The PDK used here is IHP SG13G2 with a modified .lib file: the timing, capacitance and power values were changed, while the .lef, .gds and wire RC files are unchanged. All results below are for the modified .lib, and differ from what the original PDK gives.

<file path="src/rtl/sna_pkg.sv">
// Shared types and constants for the SNA request receiver.
// SNA_RX_PARITY_EN widens each flit by one even-parity bit at the top.
package sna_pkg;

  localparam int unsigned FLIT_W    = 37;
  localparam int unsigned PAYLOAD_W = 32;
  localparam int unsigned VC_W      = 3;
  localparam int unsigned POV_W     = 4;

`ifdef SNA_RX_PARITY_EN
  localparam int unsigned FLIT_IN_W = FLIT_W + 1;
`else
  localparam int unsigned FLIT_IN_W = FLIT_W;
`endif

  localparam int unsigned TYPE_MSB = 36;
  localparam int unsigned TYPE_LSB = 35;
  localparam int unsigned VC_MSB   = 34;
  localparam int unsigned VC_LSB   = 32;

  localparam int unsigned HEAD_READ_BIT = 0;
  localparam int unsigned HEAD_POV_LSB  = 1;

  typedef enum logic [1:0] {
    FLIT_INV  = 2'b00,
    FLIT_HEAD = 2'b01,
    FLIT_BODY = 2'b10,
    FLIT_TAIL = 2'b11
  } flit_type_e;

  typedef enum logic [1:0] {
    ST_IDLE,
    ST_GET_ADDR,
    ST_GET_DATA,
    ST_PRESENT
  } rx_state_e;

endpackage

</file>
<file path="src/rtl/sna_request_receiver_if.sv">
// Router/transmitter-facing bundle of the SNA request receiver.
// Flit width follows SNA_RX_PARITY_EN through sna_pkg::FLIT_IN_W.
interface sna_request_receiver_if import sna_pkg::*; #(
  parameter int unsigned NUM_VC = 8
);
  logic [FLIT_IN_W-1:0] flit_in;
  logic                 flit_valid;
  logic [NUM_VC-1:0]    on_off;
  logic [PAYLOAD_W-1:0] addr;
  logic [PAYLOAD_W-1:0] data;
  logic                 read;
  logic [POV_W-1:0]     pov_addr;
  logic                 is_valid;
  logic                 req_ready;
  logic                 proto_err;

  modport slave (
    input  flit_in, flit_valid, req_ready,
    output on_off, addr, data, read, pov_addr, is_valid, proto_err
  );

  modport master (
    output flit_in, flit_valid, req_ready,
    input  on_off, addr, data, read, pov_addr, is_valid, proto_err
  );
endinterface

</file>
<file path="src/rtl/sna_flit_fifo.sv">
// Show-ahead flit FIFO: o_head shows the oldest entry whenever not empty.
// A push at full is accepted only when a pop frees the slot in the same cycle.
module sna_flit_fifo #(
  parameter int unsigned WIDTH = 37,
  parameter int unsigned DEPTH = 8
) (
  input  logic                   clock,
  input  logic                   reset,
  input  logic                   i_push,
  input  logic                   i_pop,
  input  logic [WIDTH-1:0]       i_data,
  output logic [WIDTH-1:0]       o_head,
  output logic [$clog2(DEPTH):0] o_count,
  output logic                   o_full,
  output logic                   o_empty
);
  localparam int unsigned AW = $clog2(DEPTH);
  localparam int unsigned CW = AW + 1;

  logic [WIDTH-1:0] r_mem [DEPTH];
  logic [AW-1:0]    r_wr_ptr;
  logic [AW-1:0]    r_rd_ptr;
  logic [CW-1:0]    r_count;
  logic             w_wr;
  logic             w_rd;

  assign o_full  = (r_count == CW'(DEPTH));
  assign o_empty = (r_count == '0);
  assign w_rd    = i_pop && !o_empty;
  assign w_wr    = i_push && (!o_full || w_rd);

  always_ff @(posedge clock) begin
    if (reset) begin
      r_wr_ptr <= '0;
      r_rd_ptr <= '0;
      r_count  <= '0;
    end else begin
      if (w_wr) r_wr_ptr <= r_wr_ptr + AW'(1);
      if (w_rd) r_rd_ptr <= r_rd_ptr + AW'(1);
      r_count <= r_count + CW'(w_wr) - CW'(w_rd);
    end
  end

  always_ff @(posedge clock) begin
    if (w_wr) r_mem[r_wr_ptr] <= i_data;
  end

  assign o_head  = r_mem[r_rd_ptr];
  assign o_count = r_count;
endmodule

</file>
<file path="src/rtl/sna_request_receiver.sv">
// SNA request receiver: buffers router flits and reassembles them into one request.
// Optional SNA_RX_PARITY_EN checks even parity on every popped flit.
module sna_request_receiver import sna_pkg::*; #(
  parameter int unsigned FIFO_DEPTH = 8,
  parameter int unsigned OFF_MARGIN = 2,
  parameter int unsigned NUM_VC     = 8
) (
  input logic                   clock,
  input logic                   reset,
  sna_request_receiver_if.slave bus
);
  localparam int unsigned CW = $clog2(FIFO_DEPTH) + 1;

  logic [FLIT_IN_W-1:0] w_head;
  logic [CW-1:0]        w_count;
  logic [CW-1:0]        w_cnt_nxt;
  logic                 w_full, w_empty, w_pop, w_push_ok, w_drop;
  flit_type_e           w_type;
  logic [PAYLOAD_W-1:0] w_pl;
  logic                 w_par_bad;
  logic                 w_unused_vc;

  rx_state_e            r_state, w_state_nxt;
  logic                 w_ld_hdr, w_ld_addr, w_ld_data, w_clr_data, w_pkt_err;
  logic                 w_disc_set, w_disc_clr;

  logic [PAYLOAD_W-1:0] r_addr, r_data;
  logic                 r_read, r_proto_err, r_discard;
  logic [POV_W-1:0]     r_pov;
  logic [NUM_VC-1:0]    r_on_off;

  assign w_pop     = !w_empty && (r_state != ST_PRESENT);
  assign w_push_ok = bus.flit_valid && (!w_full || w_pop);
  assign w_drop    = bus.flit_valid && w_full && !w_pop;
  assign w_cnt_nxt = w_count + CW'(w_push_ok) - CW'(w_pop);

  sna_flit_fifo #(.WIDTH(FLIT_IN_W), .DEPTH(FIFO_DEPTH)) u_fifo (
    .clock   (clock),
    .reset   (reset),
    .i_push  (bus.flit_valid),
    .i_pop   (w_pop),
    .i_data  (bus.flit_in),
    .o_head  (w_head),
    .o_count (w_count),
    .o_full  (w_full),
    .o_empty (w_empty)
  );

  assign w_type      = flit_type_e'(w_head[TYPE_MSB:TYPE_LSB]);
  assign w_pl        = w_head[PAYLOAD_W-1:0];
  assign w_unused_vc = ^w_head[VC_MSB:VC_LSB];

`ifdef SNA_RX_PARITY_EN
  assign w_par_bad = ^w_head;
`else
  assign w_par_bad = 1'b0;
`endif

  always_ff @(posedge clock) begin
    if (reset) r_state <= ST_IDLE;
    else       r_state <= w_state_nxt;
  end

  always_comb begin
    w_state_nxt = r_state;
    w_ld_hdr    = 1'b0;
    w_ld_addr   = 1'b0;
    w_ld_data   = 1'b0;
    w_clr_data  = 1'b0;
    w_pkt_err   = 1'b0;
    w_disc_set  = 1'b0;
    w_disc_clr  = 1'b0;
    unique case (r_state)
      ST_IDLE: if (w_pop) begin
        if (w_type == FLIT_HEAD) begin
          w_ld_hdr    = 1'b1;
          w_disc_clr  = 1'b1;
          w_state_nxt = ST_GET_ADDR;
        end else begin
          w_pkt_err = !r_discard;
        end
      end
      ST_GET_ADDR: if (w_pop) begin
        if (w_type == FLIT_HEAD) begin
          w_ld_hdr  = 1'b1;
          w_pkt_err = 1'b1;
        end else if (w_type == FLIT_TAIL && r_read) begin
          w_ld_addr   = 1'b1;
          w_clr_data  = 1'b1;
          w_state_nxt = ST_PRESENT;
        end else if (w_type == FLIT_BODY && !r_read) begin
          w_ld_addr   = 1'b1;
          w_state_nxt = ST_GET_DATA;
        end else begin
          w_pkt_err   = 1'b1;
          w_state_nxt = ST_IDLE;
        end
      end
      ST_GET_DATA: if (w_pop) begin
        if (w_type == FLIT_HEAD) begin
          w_ld_hdr    = 1'b1;
          w_pkt_err   = 1'b1;
          w_state_nxt = ST_GET_ADDR;
        end else if (w_type == FLIT_TAIL) begin
          w_ld_data   = 1'b1;
          w_state_nxt = ST_PRESENT;
        end else begin
          w_pkt_err   = 1'b1;
          w_state_nxt = ST_IDLE;
        end
      end
      ST_PRESENT: if (bus.req_ready) w_state_nxt = ST_IDLE;
      default:    w_state_nxt = ST_IDLE;
    endcase
    // A corrupt flit overrides everything: drop back and swallow flits until a clean head.
    if (w_pop && w_par_bad) begin
      w_ld_hdr    = 1'b0;
      w_ld_addr   = 1'b0;
      w_ld_data   = 1'b0;
      w_clr_data  = 1'b0;
      w_pkt_err   = 1'b1;
      w_disc_set  = 1'b1;
      w_disc_clr  = 1'b0;
      w_state_nxt = ST_IDLE;
    end
  end

  always_ff @(posedge clock) begin
    if (reset) begin
      r_addr      <= '0;
      r_data      <= '0;
      r_read      <= 1'b0;
      r_pov       <= '0;
      r_proto_err <= 1'b0;
      r_on_off    <= '0;
      r_discard   <= 1'b0;
    end else begin
      if (w_ld_hdr) begin
        r_read <= w_pl[HEAD_READ_BIT];
        r_pov  <= w_pl[HEAD_POV_LSB +: POV_W];
      end
      if (w_ld_addr)  r_addr <= w_pl;
      if (w_clr_data) r_data <= '0;
      if (w_ld_data)  r_data <= w_pl;
      if (w_disc_set)      r_discard <= 1'b1;
      else if (w_disc_clr) r_discard <= 1'b0;
      r_proto_err <= w_drop | w_pkt_err;
      r_on_off    <= (w_cnt_nxt >= CW'(FIFO_DEPTH - OFF_MARGIN)) ? '1 : '0;
    end
  end

  assign bus.on_off    = r_on_off;
  assign bus.addr      = r_addr;
  assign bus.data      = r_data;
  assign bus.read      = r_read;
  assign bus.pov_addr  = r_pov;
  assign bus.is_valid  = (r_state == ST_PRESENT);
  assign bus.proto_err = r_proto_err;
endmodule

</file>
<file path="src/flat_wrapper.sv">
// flat-port wrapper written by rule: the top's interface ports become plain ports
module sna_request_receiver_flat import sna_pkg::*;
#(
  parameter int unsigned FIFO_DEPTH = 8,
  parameter int unsigned OFF_MARGIN = 2,
  parameter int unsigned NUM_VC     = 8
)
  (clock, reset, bus_flit_in, bus_flit_valid, bus_req_ready, bus_on_off, bus_addr, bus_data, bus_read, bus_pov_addr, bus_is_valid, bus_proto_err);
  sna_request_receiver_if #(.NUM_VC(NUM_VC)) bus_i ();
  input logic clock;
  input logic reset;
  input wire logic [$bits(bus_i.flit_in)-1:0] bus_flit_in;
  input wire logic [$bits(bus_i.flit_valid)-1:0] bus_flit_valid;
  input wire logic [$bits(bus_i.req_ready)-1:0] bus_req_ready;
  output wire logic [$bits(bus_i.on_off)-1:0] bus_on_off;
  output wire logic [$bits(bus_i.addr)-1:0] bus_addr;
  output wire logic [$bits(bus_i.data)-1:0] bus_data;
  output wire logic [$bits(bus_i.read)-1:0] bus_read;
  output wire logic [$bits(bus_i.pov_addr)-1:0] bus_pov_addr;
  output wire logic [$bits(bus_i.is_valid)-1:0] bus_is_valid;
  output wire logic [$bits(bus_i.proto_err)-1:0] bus_proto_err;
  assign bus_i.flit_in = bus_flit_in;
  assign bus_i.flit_valid = bus_flit_valid;
  assign bus_i.req_ready = bus_req_ready;
  assign bus_on_off = bus_i.on_off;
  assign bus_addr = bus_i.addr;
  assign bus_data = bus_i.data;
  assign bus_read = bus_i.read;
  assign bus_pov_addr = bus_i.pov_addr;
  assign bus_is_valid = bus_i.is_valid;
  assign bus_proto_err = bus_i.proto_err;
  sna_request_receiver #(.FIFO_DEPTH(FIFO_DEPTH), .OFF_MARGIN(OFF_MARGIN), .NUM_VC(NUM_VC)) u_core (.clock(clock), .reset(reset), .bus(bus_i));
endmodule
</file>
<file path="config.mk">
export PLATFORM = ihp-sg13g2
export DESIGN_NAME = sna_request_receiver_flat
export DESIGN_NICKNAME = d
export VERILOG_FILES = /design/src/rtl/sna_pkg.sv /design/src/rtl/sna_request_receiver_if.sv /design/src/rtl/sna_flit_fifo.sv /design/src/rtl/sna_request_receiver.sv /design/src/flat_wrapper.sv
export SDC_FILE = /design/constraint.sdc
export NUM_CORES = 1
export LEC_CHECK = 0
export BUFFER_PORTS_ARGS = -buffer_cell sg13g2_buf_2
export CAP_MARGIN = 20
export CORE_AREA = 18 18 314 317
export DETAILED_ROUTE_END_ITERATION = 10
export DIE_AREA = 0 0 332 335
export LIB_FILES = /design/modified/sg13g2_stdcell_typ_1p20V_25C.lib
export PLACE_DENSITY = 0.59
export SLEW_MARGIN = 20
export SYNTH_ARGS = -nofsm -noshare
export SYNTH_HDL_FRONTEND = slang
export SYNTH_SLANG_ARGS = --single-unit
export TNS_END_PERCENT = 1
</file>
<file path="constraint.sdc">
create_clock -name clock -period 2.2 [get_ports clock]
set_input_delay 0 -clock clock [delete_from_list [all_inputs] [get_ports clock]]
set_output_delay 0 -clock clock [all_outputs]
set_load 0.02 [all_outputs]
</file>
<file path="ihp-sg13g2_excerpts/config.mk">
# Some lines of ihp-sg13g2/config.mk
# A value set with ?= is a default, which the design's own settings replace.
export DONT_USE_CELLS += \
sg13g2_lgcp_1 \
sg13g2_sighold \
sg13g2_slgcp_1 \
sg13g2_dfrbp_2
export IO_PLACER_V ?= Metal2
export IO_PLACER_H ?= Metal3
export MIN_ROUTING_LAYER    ?= Metal2
export MAX_ROUTING_LAYER    ?= Metal5
</file>
<file path="ihp-sg13g2_excerpts/tech.lef">
# Some lines of ihp-sg13g2/lef/sg13g2_tech.lef
LAYER Metal1
  TYPE ROUTING ;
  DIRECTION HORIZONTAL ;
  PITCH 0.42 ;
  WIDTH 0.16 ;
END Metal1
LAYER Metal2
  TYPE ROUTING ;
  DIRECTION VERTICAL ;
  PITCH 0.48 ;
  WIDTH 0.20 ;
END Metal2
LAYER Metal3
  TYPE ROUTING ;
  DIRECTION HORIZONTAL ;
  PITCH 0.42 ;
  WIDTH 0.20 ;
END Metal3
LAYER Metal4
  TYPE ROUTING ;
  DIRECTION VERTICAL ;
  PITCH 0.48 ;
  WIDTH 0.20 ;
END Metal4
LAYER Metal5
  TYPE ROUTING ;
  DIRECTION HORIZONTAL ;
  PITCH 0.42 ;
  WIDTH 0.20 ;
END Metal5
# Some lines of ihp-sg13g2/lef/sg13g2_stdcell.lef
SITE CoreSite
  CLASS CORE ;
  SIZE 0.48 BY 3.78 ;
END CoreSite
</file>
<file path="ihp-sg13g2_excerpts/setRC.tcl">
# Some lines of ihp-sg13g2/setRC.tcl
# Resistance in kohm and capacitance in pF, per um of wire. Final timing uses extracted values instead.
set_layer_rc -layer Metal2 -resistance 2.53519E-03 -capacitance 1.69121E-04
set_layer_rc -layer Metal3 -resistance 1.54329E-03 -capacitance 1.82832E-04
set_layer_rc -layer Metal4 -resistance 6.31424E-04 -capacitance 1.66454E-04
set_layer_rc -layer Metal5 -resistance 6.84051E-04 -capacitance 8.57431E-05
set_wire_rc -signal -resistance 2.07259E-03 -capacitance 1.73072E-04
set_wire_rc -clock -resistance 2.48603E-03 -capacitance 1.44812E-04
</file>
<file path="ihp-sg13g2_excerpts/modified/cells.lib">
/* Modified .lib (not the original IHP SG13G2 values) */
/* An excerpt, not the whole library; the values are the modified ones that the flow read. Cells:
   for some kinds of gate, the type with the most total area after synthesis (run 1). It also covers
   part of the worst setup path after layout (run 1). Delay tables are given for some arcs of that
   path, cut to the rows and columns near its slews and loads. Of an arc's conditions, only those
   that set its delay on the path are kept. The other tables are samples, cut to their first index
   points. Everything else is left out. */
/* /design/modified/sg13g2_stdcell_typ_1p20V_25C.lib (modified) */
library (sg13g2_stdcell_typ_1p20V_25C) {
  delay_model : table_lookup;
  capacitive_load_unit (1,pf);
  leakage_power_unit : "1pW";
  time_unit : "1ns";
  voltage_unit : "1V";
  nom_voltage : 1.2;
  power_lut_template (POWER_7x7ds1) {
    variable_1 : input_transition_time;
    variable_2 : total_output_net_capacitance;
  }
  lu_table_template (TIMING_DELAY_7x7ds1) {
    variable_1 : input_net_transition;
    variable_2 : total_output_net_capacitance;
  }
  power_lut_template (passive_POWER_7x1ds1) {
    variable_1 : input_transition_time;
  }
  cell (sg13g2_a21o_1) {
    area : 12.7008;
    cell_leakage_power : 159.879;
    pin (X) {
      direction : "output";
      function : "((A1*A2)+B1)";
      max_capacitance : 0.3;
      timing () {
        related_pin : "B1";
        timing_sense : positive_unate;
        timing_type : combinational;
        when : "(A1 * !A2)";
        cell_rise (TIMING_DELAY_7x7ds1) {
          index_1 ("0.0186, 0.0966");
          index_2 ("0.001, 0.0234");
          values ( \
            "0.0407283, 0.0917701", \
            "0.0669504, 0.119194" \
          );
        }
      }
    }
    pin (A1) {
      direction : "input";
      capacitance : 0.00279911;
    }
    pin (A2) {
      direction : "input";
      capacitance : 0.00289156;
    }
    pin (B1) {
      direction : "input";
      capacitance : 0.00271058;
    }
  }
  cell (sg13g2_and4_1) {
    area : 14.5152;
    cell_leakage_power : 115.451;
    pin (X) {
      direction : "output";
      function : "(A*B*C*D)";
      max_capacitance : 0.3;
      timing () {
        related_pin : "A";
        timing_sense : positive_unate;
        timing_type : combinational;
        cell_rise (TIMING_DELAY_7x7ds1) {
          index_1 ("0.0186, 0.0966");
          index_2 ("0.001, 0.0234, 0.039");
          values ( \
            "0.0705455, 0.121923, 0.150175", \
            "0.0891932, 0.140996, 0.169198" \
          );
        }
      }
    }
    pin (A) {
      direction : "input";
      capacitance : 0.002038;
    }
    pin (B) {
      direction : "input";
      capacitance : 0.00214638;
    }
    pin (C) {
      direction : "input";
      capacitance : 0.00214242;
    }
    pin (D) {
      direction : "input";
      capacitance : 0.00214927;
    }
  }
  cell (sg13g2_buf_1) {
    area : 7.2576;
    cell_leakage_power : 131.277;
    pin (X) {
      direction : "output";
      function : "A";
      max_capacitance : 0.3;
      timing () {
        related_pin : "A";
        timing_sense : positive_unate;
        timing_type : combinational;
        cell_rise (TIMING_DELAY_7x7ds1) {
          index_1 ("0.0186, 0.0966, 0.174");
          index_2 ("0.0234, 0.039, 0.0648");
          values ( \
            "0.0703421, 0.0969235, 0.1408", \
            "0.0910291, 0.117654, 0.161461", \
            "0.104175, 0.130749, 0.17463" \
          );
        }
      }
    }
    pin (A) {
      direction : "input";
      capacitance : 0.00226339;
    }
  }
  cell (sg13g2_dfrbpq_1) {
    area : 48.9888;
    cell_leakage_power : 469.675;
    pin (Q) {
      direction : "output";
      function : "IQ";
      max_capacitance : 0.3;
      timing () {
        related_pin : "CLK";
        timing_sense : non_unate;
        timing_type : rising_edge;
        cell_rise (TIMING_DELAY_7x7ds1) {
          index_1 ("0.0186, 0.0966, 0.174");
          index_2 ("0.0234, 0.039, 0.0648");
          values ( \
            "0.157305, 0.188059, 0.239087", \
            "0.184388, 0.215225, 0.265999", \
            "0.202527, 0.233356, 0.284122" \
          );
        }
      }
    }
    pin (CLK) {
      direction : "input";
      capacitance : 0.00285277;
      internal_power () {
        rise_power (passive_POWER_7x1ds1) {
          index_1 ("0.0186, 0.0966");
          values ( \
            "0.0163493, 0.0157775" \
          );
        }
      }
    }
    pin (D) {
      direction : "input";
      capacitance : 0.00146221;
    }
    pin (RESET_B) {
      direction : "input";
      capacitance : 0.00523926;
    }
    ff (IQ,IQN) {
      clear : "RESET_B'";
      clocked_on : "CLK";
      next_state : "D";
    }
  }
  cell (sg13g2_inv_1) {
    area : 5.4432;
    cell_leakage_power : 45.3623;
    pin (Y) {
      direction : "output";
      function : "!(A)";
      max_capacitance : 0.3;
      timing () {
        related_pin : "A";
        timing_sense : negative_unate;
        timing_type : combinational;
        cell_rise (TIMING_DELAY_7x7ds1) {
          index_1 ("0.0186, 0.0966, 0.174");
          index_2 ("0.001, 0.0234, 0.039");
          values ( \
            "0.0123388, 0.0509381, 0.0768822", \
            "0.0239, 0.0764274, 0.103405", \
            "0.0296756, 0.096618, 0.126742" \
          );
        }
      }
    }
    pin (A) {
      direction : "input";
      capacitance : 0.0025807;
    }
  }
  cell (sg13g2_mux2_1) {
    area : 18.144;
    cell_leakage_power : 246.339;
    pin (X) {
      direction : "output";
      function : "(!S*A0)+(S*A1)";
      max_capacitance : 0.3;
      internal_power () {
        related_pin : "S";
        rise_power (POWER_7x7ds1) {
          index_1 ("0.0186, 0.0966");
          index_2 ("0.001, 0.0234");
          values ( \
            "0.00816909, 0.00851163", \
            "0.00808689, 0.00841206" \
          );
        }
      }
    }
    pin (A0) {
      direction : "input";
      capacitance : 0.00186297;
    }
    pin (A1) {
      direction : "input";
      capacitance : 0.00193269;
    }
    pin (S) {
      direction : "input";
      capacitance : 0.00338371;
    }
  }
  cell (sg13g2_mux4_1) {
    area : 38.1024;
    pin (X) {
      direction : "output";
      function : "(A0*(!S0*!S1))+(A1*(S0*!S1))+(A2*(!S0*S1))+(A3*(S0*S1))";
      max_capacitance : 0.3;
      timing () {
        related_pin : "S0";
        timing_sense : positive_unate;
        timing_type : combinational;
        when : "(!A2 * A3 * S1)";
        cell_rise (TIMING_DELAY_7x7ds1) {
          index_1 ("0.0186, 0.0966, 0.174");
          index_2 ("0.001, 0.0234, 0.039");
          values ( \
            "0.0963784, 0.16097, 0.19675", \
            "0.126895, 0.191635, 0.22769", \
            "0.150051, 0.216067, 0.252286" \
          );
        }
      }
    }
    pin (A0) {
      direction : "input";
      capacitance : 0.00186421;
    }
    pin (A1) {
      direction : "input";
      capacitance : 0.00184903;
    }
    pin (A2) {
      direction : "input";
      capacitance : 0.0018633;
    }
    pin (A3) {
      direction : "input";
      capacitance : 0.00190468;
    }
    pin (S0) {
      direction : "input";
      capacitance : 0.00552668;
    }
    pin (S1) {
      direction : "input";
      capacitance : 0.00336209;
    }
  }
  cell (sg13g2_nand2b_1) {
    area : 9.072;
    cell_leakage_power : 106.753;
    pin (Y) {
      direction : "output";
      function : "!(!A_N*B)";
      max_capacitance : 0.3;
    }
    pin (A_N) {
      direction : "input";
      capacitance : 0.00224218;
    }
    pin (B) {
      direction : "input";
      capacitance : 0.00302537;
    }
  }
  cell (sg13g2_nand4_1) {
    area : 10.8864;
    pin (Y) {
      direction : "output";
      function : "!(A*B*C*D)";
      max_capacitance : 0.3;
      timing () {
        related_pin : "C";
        timing_sense : negative_unate;
        timing_type : combinational;
        cell_fall (TIMING_DELAY_7x7ds1) {
          index_1 ("0.0186, 0.0966");
          index_2 ("0.039, 0.0648, 0.108");
          values ( \
            "0.292308, 0.448061, 0.708613", \
            "0.31572, 0.471918, 0.732864" \
          );
        }
      }
    }
    pin (A) {
      direction : "input";
      capacitance : 0.00287103;
    }
    pin (B) {
      direction : "input";
      capacitance : 0.00301034;
    }
    pin (C) {
      direction : "input";
      capacitance : 0.00302907;
    }
    pin (D) {
      direction : "input";
      capacitance : 0.00299934;
    }
  }
  cell (sg13g2_nor2b_1) {
    area : 9.072;
    cell_leakage_power : 168.033;
    pin (Y) {
      direction : "output";
      function : "!(A+!B_N)";
      max_capacitance : 0.3;
      internal_power () {
        related_pin : "B_N";
        rise_power (POWER_7x7ds1) {
          index_1 ("0.0186, 0.0966, 0.174");
          index_2 ("0.001, 0.0234");
          values ( \
            "0.00523901, 0.00543984", \
            "0.00511938, 0.00537644", \
            "0.00507934, 0.00531545" \
          );
        }
      }
    }
    pin (A) {
      direction : "input";
      capacitance : 0.00230955;
    }
    pin (B_N) {
      direction : "input";
      capacitance : 0.00179008;
    }
  }
  cell (sg13g2_nor3_2) {
    area : 16.3296;
    pin (Y) {
      direction : "output";
      function : "!(A+B+C)";
      max_capacitance : 0.6;
      timing () {
        related_pin : "C";
        timing_sense : negative_unate;
        timing_type : combinational;
        cell_rise (TIMING_DELAY_7x7ds1) {
          index_1 ("0.0966, 0.174");
          index_2 ("0.001, 0.0468, 0.078");
          values ( \
            "0.0667463, 0.271525, 0.403957", \
            "0.0804395, 0.30091, 0.433287" \
          );
        }
      }
    }
    pin (A) {
      direction : "input";
      capacitance : 0.00455016;
    }
    pin (B) {
      direction : "input";
      capacitance : 0.00454392;
    }
    pin (C) {
      direction : "input";
      capacitance : 0.00440176;
    }
  }
  cell (sg13g2_o21ai_1) {
    area : 9.072;
    cell_leakage_power : 121.574;
    pin (Y) {
      direction : "output";
      function : "!((A1+A2)*B1)";
      max_capacitance : 0.3;
      timing () {
        related_pin : "A1";
        timing_sense : negative_unate;
        timing_type : combinational;
        cell_rise (TIMING_DELAY_7x7ds1) {
          index_1 ("0.0186, 0.0966");
          index_2 ("0.001, 0.0234, 0.039");
          values ( \
            "0.0634994, 0.212446, 0.314435", \
            "0.0905809, 0.24323, 0.345488" \
          );
        }
      }
    }
    pin (A1) {
      direction : "input";
      capacitance : 0.0028321;
    }
    pin (A2) {
      direction : "input";
      capacitance : 0.0028061;
    }
    pin (B1) {
      direction : "input";
      capacitance : 0.00269609;
    }
  }
  cell (sg13g2_or4_1) {
    area : 14.5152;
    cell_leakage_power : 145.208;
    pin (X) {
      direction : "output";
      function : "(A+B+C+D)";
      max_capacitance : 0.3;
      timing () {
        related_pin : "A";
        timing_sense : positive_unate;
        timing_type : combinational;
        cell_rise (TIMING_DELAY_7x7ds1) {
          index_1 ("0.0186, 0.0966");
          index_2 ("0.001, 0.0234, 0.039");
          values ( \
            "0.035126, 0.0713393, 0.0943155", \
            "0.0575276, 0.0936614, 0.116645" \
          );
        }
      }
    }
    pin (A) {
      direction : "input";
      capacitance : 0.00245846;
    }
    pin (B) {
      direction : "input";
      capacitance : 0.00237229;
    }
    pin (C) {
      direction : "input";
      capacitance : 0.00234117;
    }
    pin (D) {
      direction : "input";
      capacitance : 0.00226318;
    }
  }
  cell (sg13g2_tiehi) {
    area : 7.2576;
    cell_leakage_power : 42.3883;
    pin (L_HI) {
      direction : "output";
      function : "1";
    }
  }
  cell (sg13g2_xnor2_1) {
    area : 14.5152;
    cell_leakage_power : 280.464;
    pin (Y) {
      direction : "output";
      function : "!(A^B)";
      max_capacitance : 0.3;
      timing () {
        related_pin : "A";
        timing_sense : non_unate;
        timing_type : combinational;
        cell_rise (TIMING_DELAY_7x7ds1) {
          index_1 ("0.0186, 0.0966");
          index_2 ("0.001, 0.0234");
          values ( \
            "0.0435169, 0.149132", \
            "0.0655502, 0.174866" \
          );
        }
      }
    }
    pin (A) {
      direction : "input";
      capacitance : 0.00573423;
    }
    pin (B) {
      direction : "input";
      capacitance : 0.00519008;
    }
  }
}
</file>
The following results are with the modified .lib, not the original.
The excerpt's cells in the synthesized netlist (run 1)
cells by type
  library cell                   count  area of all instances (µm²)
  dfrbpq_1                       358    17538.0
  mux2_1                         311    5642.8
  mux4_1                         68     2591.0
  nor2b_1                        70     635.0
  nor3_2                         33     538.9
  buf_1                          69     500.8
  a21o_1                         37     469.9
  nand2b_1                       8      72.6
  xnor2_1                        5      72.6
  inv_1                          10     54.4
  nand4_1                        3      32.7
  and4_1                         2      29.0
  or4_1                          2      29.0
  o21ai_1                        3      27.2
  tiehi                          1      7.3
  types not in the excerpt (19)  192    2180.8
  all cells                      1172   30422.0

Slew, load and delay along the final worst setup path (run 1)
With extracted wires. A load is pins plus wire; the timer also models wire resistance, so a delay can differ from the table's value at that load.

launch
  path type = register to register
  clock arrival at the launching flip-flop = 0.1578 ns

arcs
  library cell  timing arc  edges         input wire delay (ns)  input transition (ns)  load (pF)  cell delay (ns)
  dfrbpq_1      CLK -> Q    rise -> rise  0.0000                 0.0142                 0.0528     0.2134
  buf_1         A -> X      rise -> rise  0.0005                 0.1550                 0.0644     0.1700
  mux4_1        S0 -> X     rise -> rise  0.0006                 0.1624                 0.0048     0.1576
  mux2_2        A0 -> X     rise -> rise  0.0001                 0.0343                 0.0149     0.0969
  buf_1         A -> X      rise -> rise  0.0002                 0.0399                 0.0374     0.0995
  nand4_1       C -> Y      rise -> fall  0.0002                 0.0963                 0.0568     0.4223
  buf_1         A -> X      fall -> fall  0.0014                 0.4852                 0.0243     0.1326
  buf_1         A -> X      fall -> fall  0.0007                 0.0534                 0.0588     0.1219
  nor3_2        C -> Y      fall -> rise  0.0012                 0.1135                 0.0063     0.0937
  a21o_1        B1 -> X     rise -> rise  0.0001                 0.0845                 0.0030     0.0676

at the end point
  arrival time = 1.7384 ns
  data required time = 2.2781 ns
  slack = 0.5397 ns

The following results are with the modified .lib, not the original.
==> summary.md, run 1 <==
| Metric | Value |
|---|---|
| Number of nets still failing antenna checks after routing | 0 |
| WL per Instance | 31.45 microns |
| Metal4 wire len | 344 microns |
| Clock Pin Slew Worst Setup and Hold Paths | 0.01 ns |
| Worst slew slack as a fraction of its limit | 80.65% |
| DRT Pass-1 Iters | 4 |
| Port bufs | 116 |
| Floorplan die height | 335 microns |
| Switching portion of total power | 13.59% |
| Number of storage elements in the synthesis netlist | 358 |
| Grt ovf | 0 |
| Core box area | a little under 90,000 sq um |
| Result of the run | completed |
| Half-perimeter wire length after detailed placement | 39.70 mm |
| Worst setup EP type | register |
| H-tree depth reported by CTS | 3 |
| Final hold vios | 0 |
| Max Cap Violations | 0 |
| Mean post-synth cell area | 25.96 sq um |
| Count of unresolved DRC violations after routing | 0 |
| Max Buffers Root-to-Sink | 3 |
| Post-route setup TNS | 0 ns |
| Layout Area Growth over Synthesis | 19.84% |
| Layout Cell Area excl Fill | between 30,000 and 40,000 sq um |
| Number of I/O pins | 120 |
| Type of the worst setup path | reg -> reg |
| Minimum clock period | 1.660 ns |
| Unrepaired setup endpoints after global routing | no |
| Wire length of the first global-routing pass | 81.99 mm |
| Worst setup slack after layout | 0.5397 ns |
| Clock latency on the worst-skew pair | about 0.16 ns |
| Sequential fraction of the synthesis area | 57.65% |
| Diodes inserted | 0 |
| Instance area at placement | 33,290 sq um |
| Number of failing setup endpoints in the final timing report | 0 |
| Part of the total power dissipated in the clock network | roughly 30% |
| Number of buffers added by the clock tree synthesis step | between 50 and 60 |
| Vias post-DR | 9,680 |
| Fraction of power consumed by combinational cells | around a tenth |
| Worst-path fanout max | 8 |
| Clk sink count | about 360 |
| Row Count | 78 |
| Post-Route Skew | 0.003562 ns |
| Buffers inserted during post-CTS setup optimization | 0 |
| Power per cell area | 689.4 nW/um^2 |
| Number of max-fanout violations in the final report | 0 |
| Path type of the worst min-delay path | in -> reg |
| Overall Global Routing Usage | under 10% |
| # nets final | 1,747 |
| Flop pwr share | 60.3% |
| Cells after Synth | 1,172 |
| Number of tap instances | 0 |
| Global placement routability congestion | 0.4942 |
| Avg Vias per Cell | 5.667 |
| CP Data Required Time | 2.28 ns |
| Arrival time at the worst endpoint | between 1.5 and 2 ns |
| Sw Pwr | between 0.003 and 0.004 W |
| Cell area after technology mapping | 30,420 sq um |
| Initial antenna violation count | 0 |
| Pin count of the biggest net entering global routing | 9 |
| Leakage power total | 2626 nW |
| Die extent in x | between 300 and 400 microns |
| Library cells used by synthesis | 34 |
| Final worst path period share | 75.47% |
| Wire length on Metal2 | 27.60 mm |
| Total power of the final layout | around 0.025 W |
| Peak clock frequency supported by timing | 602.3 MHz |
| First DRT Iteration DRCs | 277 |
| Quantity of gates resized following cts | 0 |
| Worst Tran Pin Value | 0.4852 ns |
| Vias in the first global route | about 11,000 |
| Max IR drop VDD | 9161 uV |
| Internal power | 0.02172 W |
| CTS Root Cell | sg13g2_buf_16 |
| Effective utilization at floorplan | between 30% and 40% |
| Most used cells in the layout excluding fill and tap cells | sg13g2_dfrbpq_1 (358), sg13g2_tiehi (358), sg13g2_mux2_1 (311) |
| Routed length on Metal3 | 25.78 mm |
| Post-Place Worst Slack | 0.4164 ns |
| Post-route core utilization | 41.82% |
| Area enclosed by the die boundary | approximately 110,000 sq um |
| Number of fillers in the final layout | approximately 5,000 |
| Share of post-route cells with drive strength above 1 | 12.70% |
| Drt total wl | 53.72 mm |
| TritonCTS clock tree | done |
| Post-cts hold buffer count | 35 |
| Total number of yosys warnings | 1 |
| Critical Path Start Type | register |
| Pins Over Slew Limit | 0 |
-- cells in the mapped netlist --
cell / count / area (sq um)
sg13g2_a21o_1: 37 / 469.9
sg13g2_a21oi_1: 32 / 290.3
sg13g2_a221oi_1: 2 / 29.03
sg13g2_a22oi_1: 2 / 21.70
sg13g2_and2_1: 2 / 18.14
sg13g2_and4_1: 2 / 29.03
sg13g2_buf_1: 69 / 500.8
sg13g2_buf_16: 4 / 181.4
sg13g2_buf_2: 26 / 235.9
sg13g2_buf_4: 25 / 362.9
sg13g2_buf_8: 11 / 259.5
sg13g2_dfrbpq_1: 358 / 17540
sg13g2_inv_1: 10 / 54.43
sg13g2_mux2_1: 311 / 5643
sg13g2_mux2_2: 2 / 39.92
sg13g2_mux4_1: 68 / 2591
sg13g2_nand2_1: 7 / 50.80
sg13g2_nand2b_1: 8 / 72.58
sg13g2_nand3_1: 6 / 54.43
sg13g2_nand3b_1: 2 / 25.40
sg13g2_nand4_1: 3 / 32.66
sg13g2_nor2_1: 52 / 377.4
sg13g2_nor2_2: 2 / 21.77
sg13g2_nor2b_1: 70 / 635.0
sg13g2_nor3_1: 6 / 54.43
sg13g2_nor3_2: 33 / 538.9
sg13g2_nor4_1: 4 / 43.55
sg13g2_nor4_2: 2 / 43.55
sg13g2_o21ai_1: 3 / 27.22
sg13g2_or3_1: 1 / 12.70
sg13g2_or4_1: 2 / 29.03
sg13g2_tiehi: 1 / 7.258
sg13g2_xnor2_1: 5 / 72.58
sg13g2_xor2_1: 4 / 58.06
-- worst max-delay path, stage by stage (launching register included) --
cell and delay (ns):
sg13g2_dfrbpq_1 0.21, sg13g2_buf_1 0.17, sg13g2_mux4_1 0.16, sg13g2_mux2_2 0.10
sg13g2_buf_1 0.10, sg13g2_nand4_1 0.42, sg13g2_buf_1 0.13, sg13g2_buf_1 0.12
sg13g2_nor3_2 0.09, sg13g2_a21o_1 0.07
-- worst paths after layout --
check                         endpoint  slack (ns)  cells after the start                      start
min               u_core.bus.proto_err        0.03                      4             bus_flit_valid
min reg2reg  u_core.u_fifo.r_wr_ptr[0]        0.22                      2  u_core.u_fifo.r_wr_ptr[0]
max                 u_core.bus.data[7]        0.54                      9                   register
max reg2reg         u_core.bus.data[7]        0.54                      9                   register
-- sequential cells by signal (all words and copies together) (netlist names), 2 cells and up, named ones only --
signal	count
u_core.u_fifo.r_mem	272
u_core.bus.addr	32
u_core.bus.data	32
u_core.bus.pov_addr	4
u_core.u_fifo.o_count	4
u_core.u_fifo.r_rd_ptr	3
u_core.u_fifo.r_wr_ptr	3
u_core.r_state	2
-- stage by stage --
step	std cells	hold WS [ns]
2_1_floorplan	1529	0.1178
3_3_place_gp	1615	0.1660
3_5_place_dp	1615	0.1660
4_1_cts	1708	0.007162
5_1_grt	1708	0.02000
6_report	1708	0.03255
-- kinds of logic after synthesis --
family | Yosys count | share of synthesized area [%]
other | 1 | 0.02386
flip-flops | 358 | 57.65
XOR/XNOR | 9 | 0.4294
AND/OR/NAND/NOR | 202 | 6.704
buffers and inverters | 145 | 5.242
AO/OA/AOI/OAI | 76 | 2.755
multiplexers | 381 | 27.20
-- layer usage --
layer	share of wire (%)	global-route usage, %	up-vias
Metal1	-	-	5229
Metal2	51	14.57	4411
Metal3	48	10.94	38
Metal4	0.64	0	2
Metal5	0.0019	0	-
-- power groups by stage --
| stage | sequential [W] | clock (W) | combinational, W |
|---|---|---|---|
| finish | 0.0152 | 0.00743 | 0.00256 |
| global route | 0.0152 | 0.00774 | 0.00283 |
| CTS | 0.0152 | 0.00750 | 0.00259 |
| global placement | 0.0152 | 0 | 0.00250 |
| floorplan | 0.0151 | 0 | 0.00208 |
| detailed placement | 0.0152 | 0 | 0.00252 |
-- final cells by class --
type                            instances  area, sq um  area share, %
Multi-Input combinational cell        668        11280          30.94
Sequential cell                       358        17540          48.10
Clock inverter                          1        7.258        0.01991
Timing Repair Buffer                  256         2393          6.564
Tie cell                              358         2598          7.126
Clock buffer                           57         2586          7.092
Inverter                               10        54.43         0.1493
No activity file was read; power rests on OpenSTA's default activity.
==> inputs of run 2 (changes only) <==
PLACE_DENSITY = 0.61   (was 0.59)
clock period = 1.5 ns   (was 2.2 ns; I/O delays follow)
The following results are with the modified .lib, not the original.
==> summary.md, run 2 (synthesis results as in run 1) <==
| Metric | Value |
|---|---|
| Result of the run | completed |
| Post-route setup TNS | 0 ns (unchanged) |
| Die extent in x | 332 microns (unchanged) |
| Drt total wl | 53.04 mm (-1.3%) |
| Most common cell on crit path | sg13g2_buf_1 |
| Number of nets still failing antenna checks after routing | 0 (unchanged) |
| DRT Pass-1 Iters | 4 (unchanged) |
| Count of unresolved DRC violations after routing | 0 (unchanged) |
| Layout Area Growth over Synthesis | 20.53% |
| Core box area | 87,180 sq um (unchanged) |
| Pin count of the biggest net entering global routing | 9 (unchanged) |
| Max Buffers Root-to-Sink | 3 (unchanged) |
| H-tree depth reported by CTS | 3 (unchanged) |
| Worst reg2reg path depth | 8 (-1) |
| Grt Metal2 use | 14.68% (+0.11 points) |
| Quantity of gates resized following cts | 0 (unchanged) |
| Type of the worst setup path | reg -> reg |
| Number of I/O pins | 120 (unchanged) |
| Port bufs | 116 (unchanged) |
| Stage delay of the slowest cell on the critical path | 0.22 ns (-0.20 ns) |
| Wire length of the first global-routing pass | 81.14 mm (-1.0%) |
| Crit path max-delay cell type | sg13g2_dfrbpq_1 |
| Share of post-route cells with drive strength above 1 | 14.04% (+1.3 points) |
| Final hold vios | 0 (unchanged) |
| Avg Vias per Cell | 5.516 (-2.7%) |
| WL per Instance | 30.76 microns (-2.2%) |
| Most used cells in the layout excluding fill and tap cells | sg13g2_dfrbpq_1 (358), sg13g2_tiehi (358), sg13g2_mux2_1 (311) |
| Number of failing setup endpoints in the final timing report | 0 (unchanged) |
| Effective utilization at floorplan | 34.90% (unchanged) |
| Vias in the first global route | 10,810 (-1.2%) |
| Worst slew slack as a fraction of its limit | 87.17% (+6.5 points) |
| Leakage power total | 2621 nW (-0.20%) |
| Number of fillers in the final layout | 5,047 (-0.47%) |
| Half-perimeter wire length after detailed placement | 39.57 mm (-0.31%) |
| # nets final | 1,763 (+0.92%) |
| Vias post-DR | 9,509 (-1.8%) |
| Initial antenna violation count | 1 (+1) |
| Grt ovf | 0 (unchanged) |
| Busiest layer in global routing | Metal2 |
| Number of tap instances | 0 (unchanged) |
| Critical path buffers and inverters | 3 (-1) |
| Max IR drop VDD | 18,940 uV (+110%) |
| TritonCTS clock tree | done |
| CP Data Required Time | 1.58 ns (-0.70 ns) |
| Arrival time at the worst endpoint | 1.34 ns (-0.40 ns) |
| Worst setup EP type | register |
| Grt Metal3 use | 10.66% (-0.29 points) |
| Clock latency on the worst-skew pair | 0.16 ns (about the same) |
| Setup slack on the worst flop-to-flop path | 0.23 ns (-0.31 ns) |
| Power per cell area | 1004 nW/um^2 (+46%) |
| Number of buffers added by the clock tree synthesis step | 54 (unchanged) |
| Final worst path period share | 84.49% (+9.0 points) |
| Register name with the most flops | u_core.u_fifo.r_mem |
| Metal4 usage | 0% (unchanged) |
| Pins Over Slew Limit | 0 (unchanged) |
| Global placement routability congestion | 0.4839 (-2.1%) |
| Post-Route Skew | 0.003840 ns (+0.0002776 ns) |
| Instance area at placement | 33,470 sq um (+0.53%) |
| Path type of the worst min-delay path | reg -> reg |
| Number of max-fanout violations in the final report | 0 (unchanged) |
| Max Cap Violations | 0 (unchanged) |
| Unrepaired setup endpoints after global routing | no |
| Levels on crit path | 8 (-1) |
| Hold Slack | 0.2166 ns (+0.1840 ns) |
| Critical path destination | u_core.bus.data[21] |
| Minimum clock period | 1.267 ns (-0.3929 ns) |
| Floorplan die height | 335 microns (unchanged) |
| Clk sink count | 358 (unchanged) |
| Layout Cell Area excl Fill | 36,670 sq um (+0.58%) |
| Diodes inserted | 0 (unchanged) |
| Worst path cell trace | mux4_1, mux2_2, buf_1, nand4_1, buf_2, buf_1, nor3_2, a21o_1 |
| Area enclosed by the die boundary | 111,200 sq um (unchanged) |
| CTS Root Cell | sg13g2_buf_16 |
| Worst-path fanout max | 8 (unchanged) |
| Row Count | 78 (unchanged) |
| Worst path top cell family by delay | buffers and inverters |
| Critical Path Start Type | register |
| Peak clock frequency supported by timing | 789.0 MHz (+31%) |
| Clock Pin Slew Worst Setup and Hold Paths | 0.01 ns (about the same) |
| Crit Reg-Reg Endpoint | u_core.bus.data[21] |
| First DRT Iteration DRCs | 251 (-9.4%) |
| Overall Global Routing Usage | 6.235% (-0.056 points) |
| Worst Tran Pin Value | 0.3218 ns (-0.1633 ns) |
| Largest register FFs | 272 (unchanged) |
## run 2: changes by cell type in the layout (fill, tap and decap cells not counted), sizes merged
cell / delta
dlygate4sd3: +2
buf: +14
## run 2: routing by layer
| metal | share of wire (%) | up-vias | routed length, microns |
|---|---|---|---|
| Metal1 | - | 5266 | - |
| Metal2 | 52 | 4227 | 27790 |
| Metal3 | 47 | 16 | 25190 |
| Metal4 | 0.11 | 0 | 59 |
| Metal5 | 0 | - | 0 |
## run 2: worst min-delay path by stage
stage | start | endpoint | depth (start not counted)
floorplan | bus_flit_valid | u_core.bus.proto_err | 3
global placement | bus_flit_in[1] | u_core.u_fifo.r_mem[2][1] | 2
detailed placement | bus_flit_in[11] | u_core.u_fifo.r_mem[4][11] | 2
CTS | bus_flit_in[11] | u_core.u_fifo.r_mem[4][11] | 3
global route | bus_flit_in[11] | u_core.u_fifo.r_mem[4][11] | 3
finish | u_core.bus.data[25] | u_core.bus.data[25] | 1
## run 2: metrics by stage
step	total power (W)	setup WS, ns	std cells	utilization, %
after floorplan	0.02518	0.5893	1529	-
after global placement	0.02594	0.2179	1629	38.39
after detailed placement	0.02601	0.2020	1629	38.39
after CTS	0.03703	0.1886	1724	42.06
after global routing	0.03784	0.1235	1724	42.06
final	0.03682	0.2326	1724	42.06
## run 2: repair_timing
item | 4_1_cts | 5_1_grt
setup buffers | 0 | 0
hold endpoints to repair | 275 | 0
hold buffers | 37 | 0
## run 2: worst register-to-register path, stage delays in order, from the launching register on
cell,delay [ns]
sg13g2_dfrbpq_1,0.22
sg13g2_mux4_1,0.22
sg13g2_mux2_2,0.12
sg13g2_buf_1,0.09
sg13g2_nand4_1,0.07
sg13g2_buf_2,0.12
sg13g2_buf_1,0.20
sg13g2_nor3_2,0.07
sg13g2_a21o_1,0.08
## run 2: cell type report
cell class | instances | area [sq um] | share of cell area [%]
flip-flops and latches | 358 | 17540 | 47.83
inverters | 10 | 54.43 | 0.1484
tie cells | 358 | 2598 | 7.086
multi-input cells | 668 | 11280 | 30.77
clock inverters | 1 | 7.258 | 0.01979
clock buffers | 57 | 2586 | 7.051
repair buffers | 272 | 2604 | 7.100
## run 2: power breakdown
| group | switching [W] | internal (W) |
|---|---|---|
| clock | 0.00288 | 0.00799 |
| sequential | 0.000431 | 0.0218 |
| combinational | 0.00165 | 0.00208 |
| total | 0.00496 | 0.0319 |
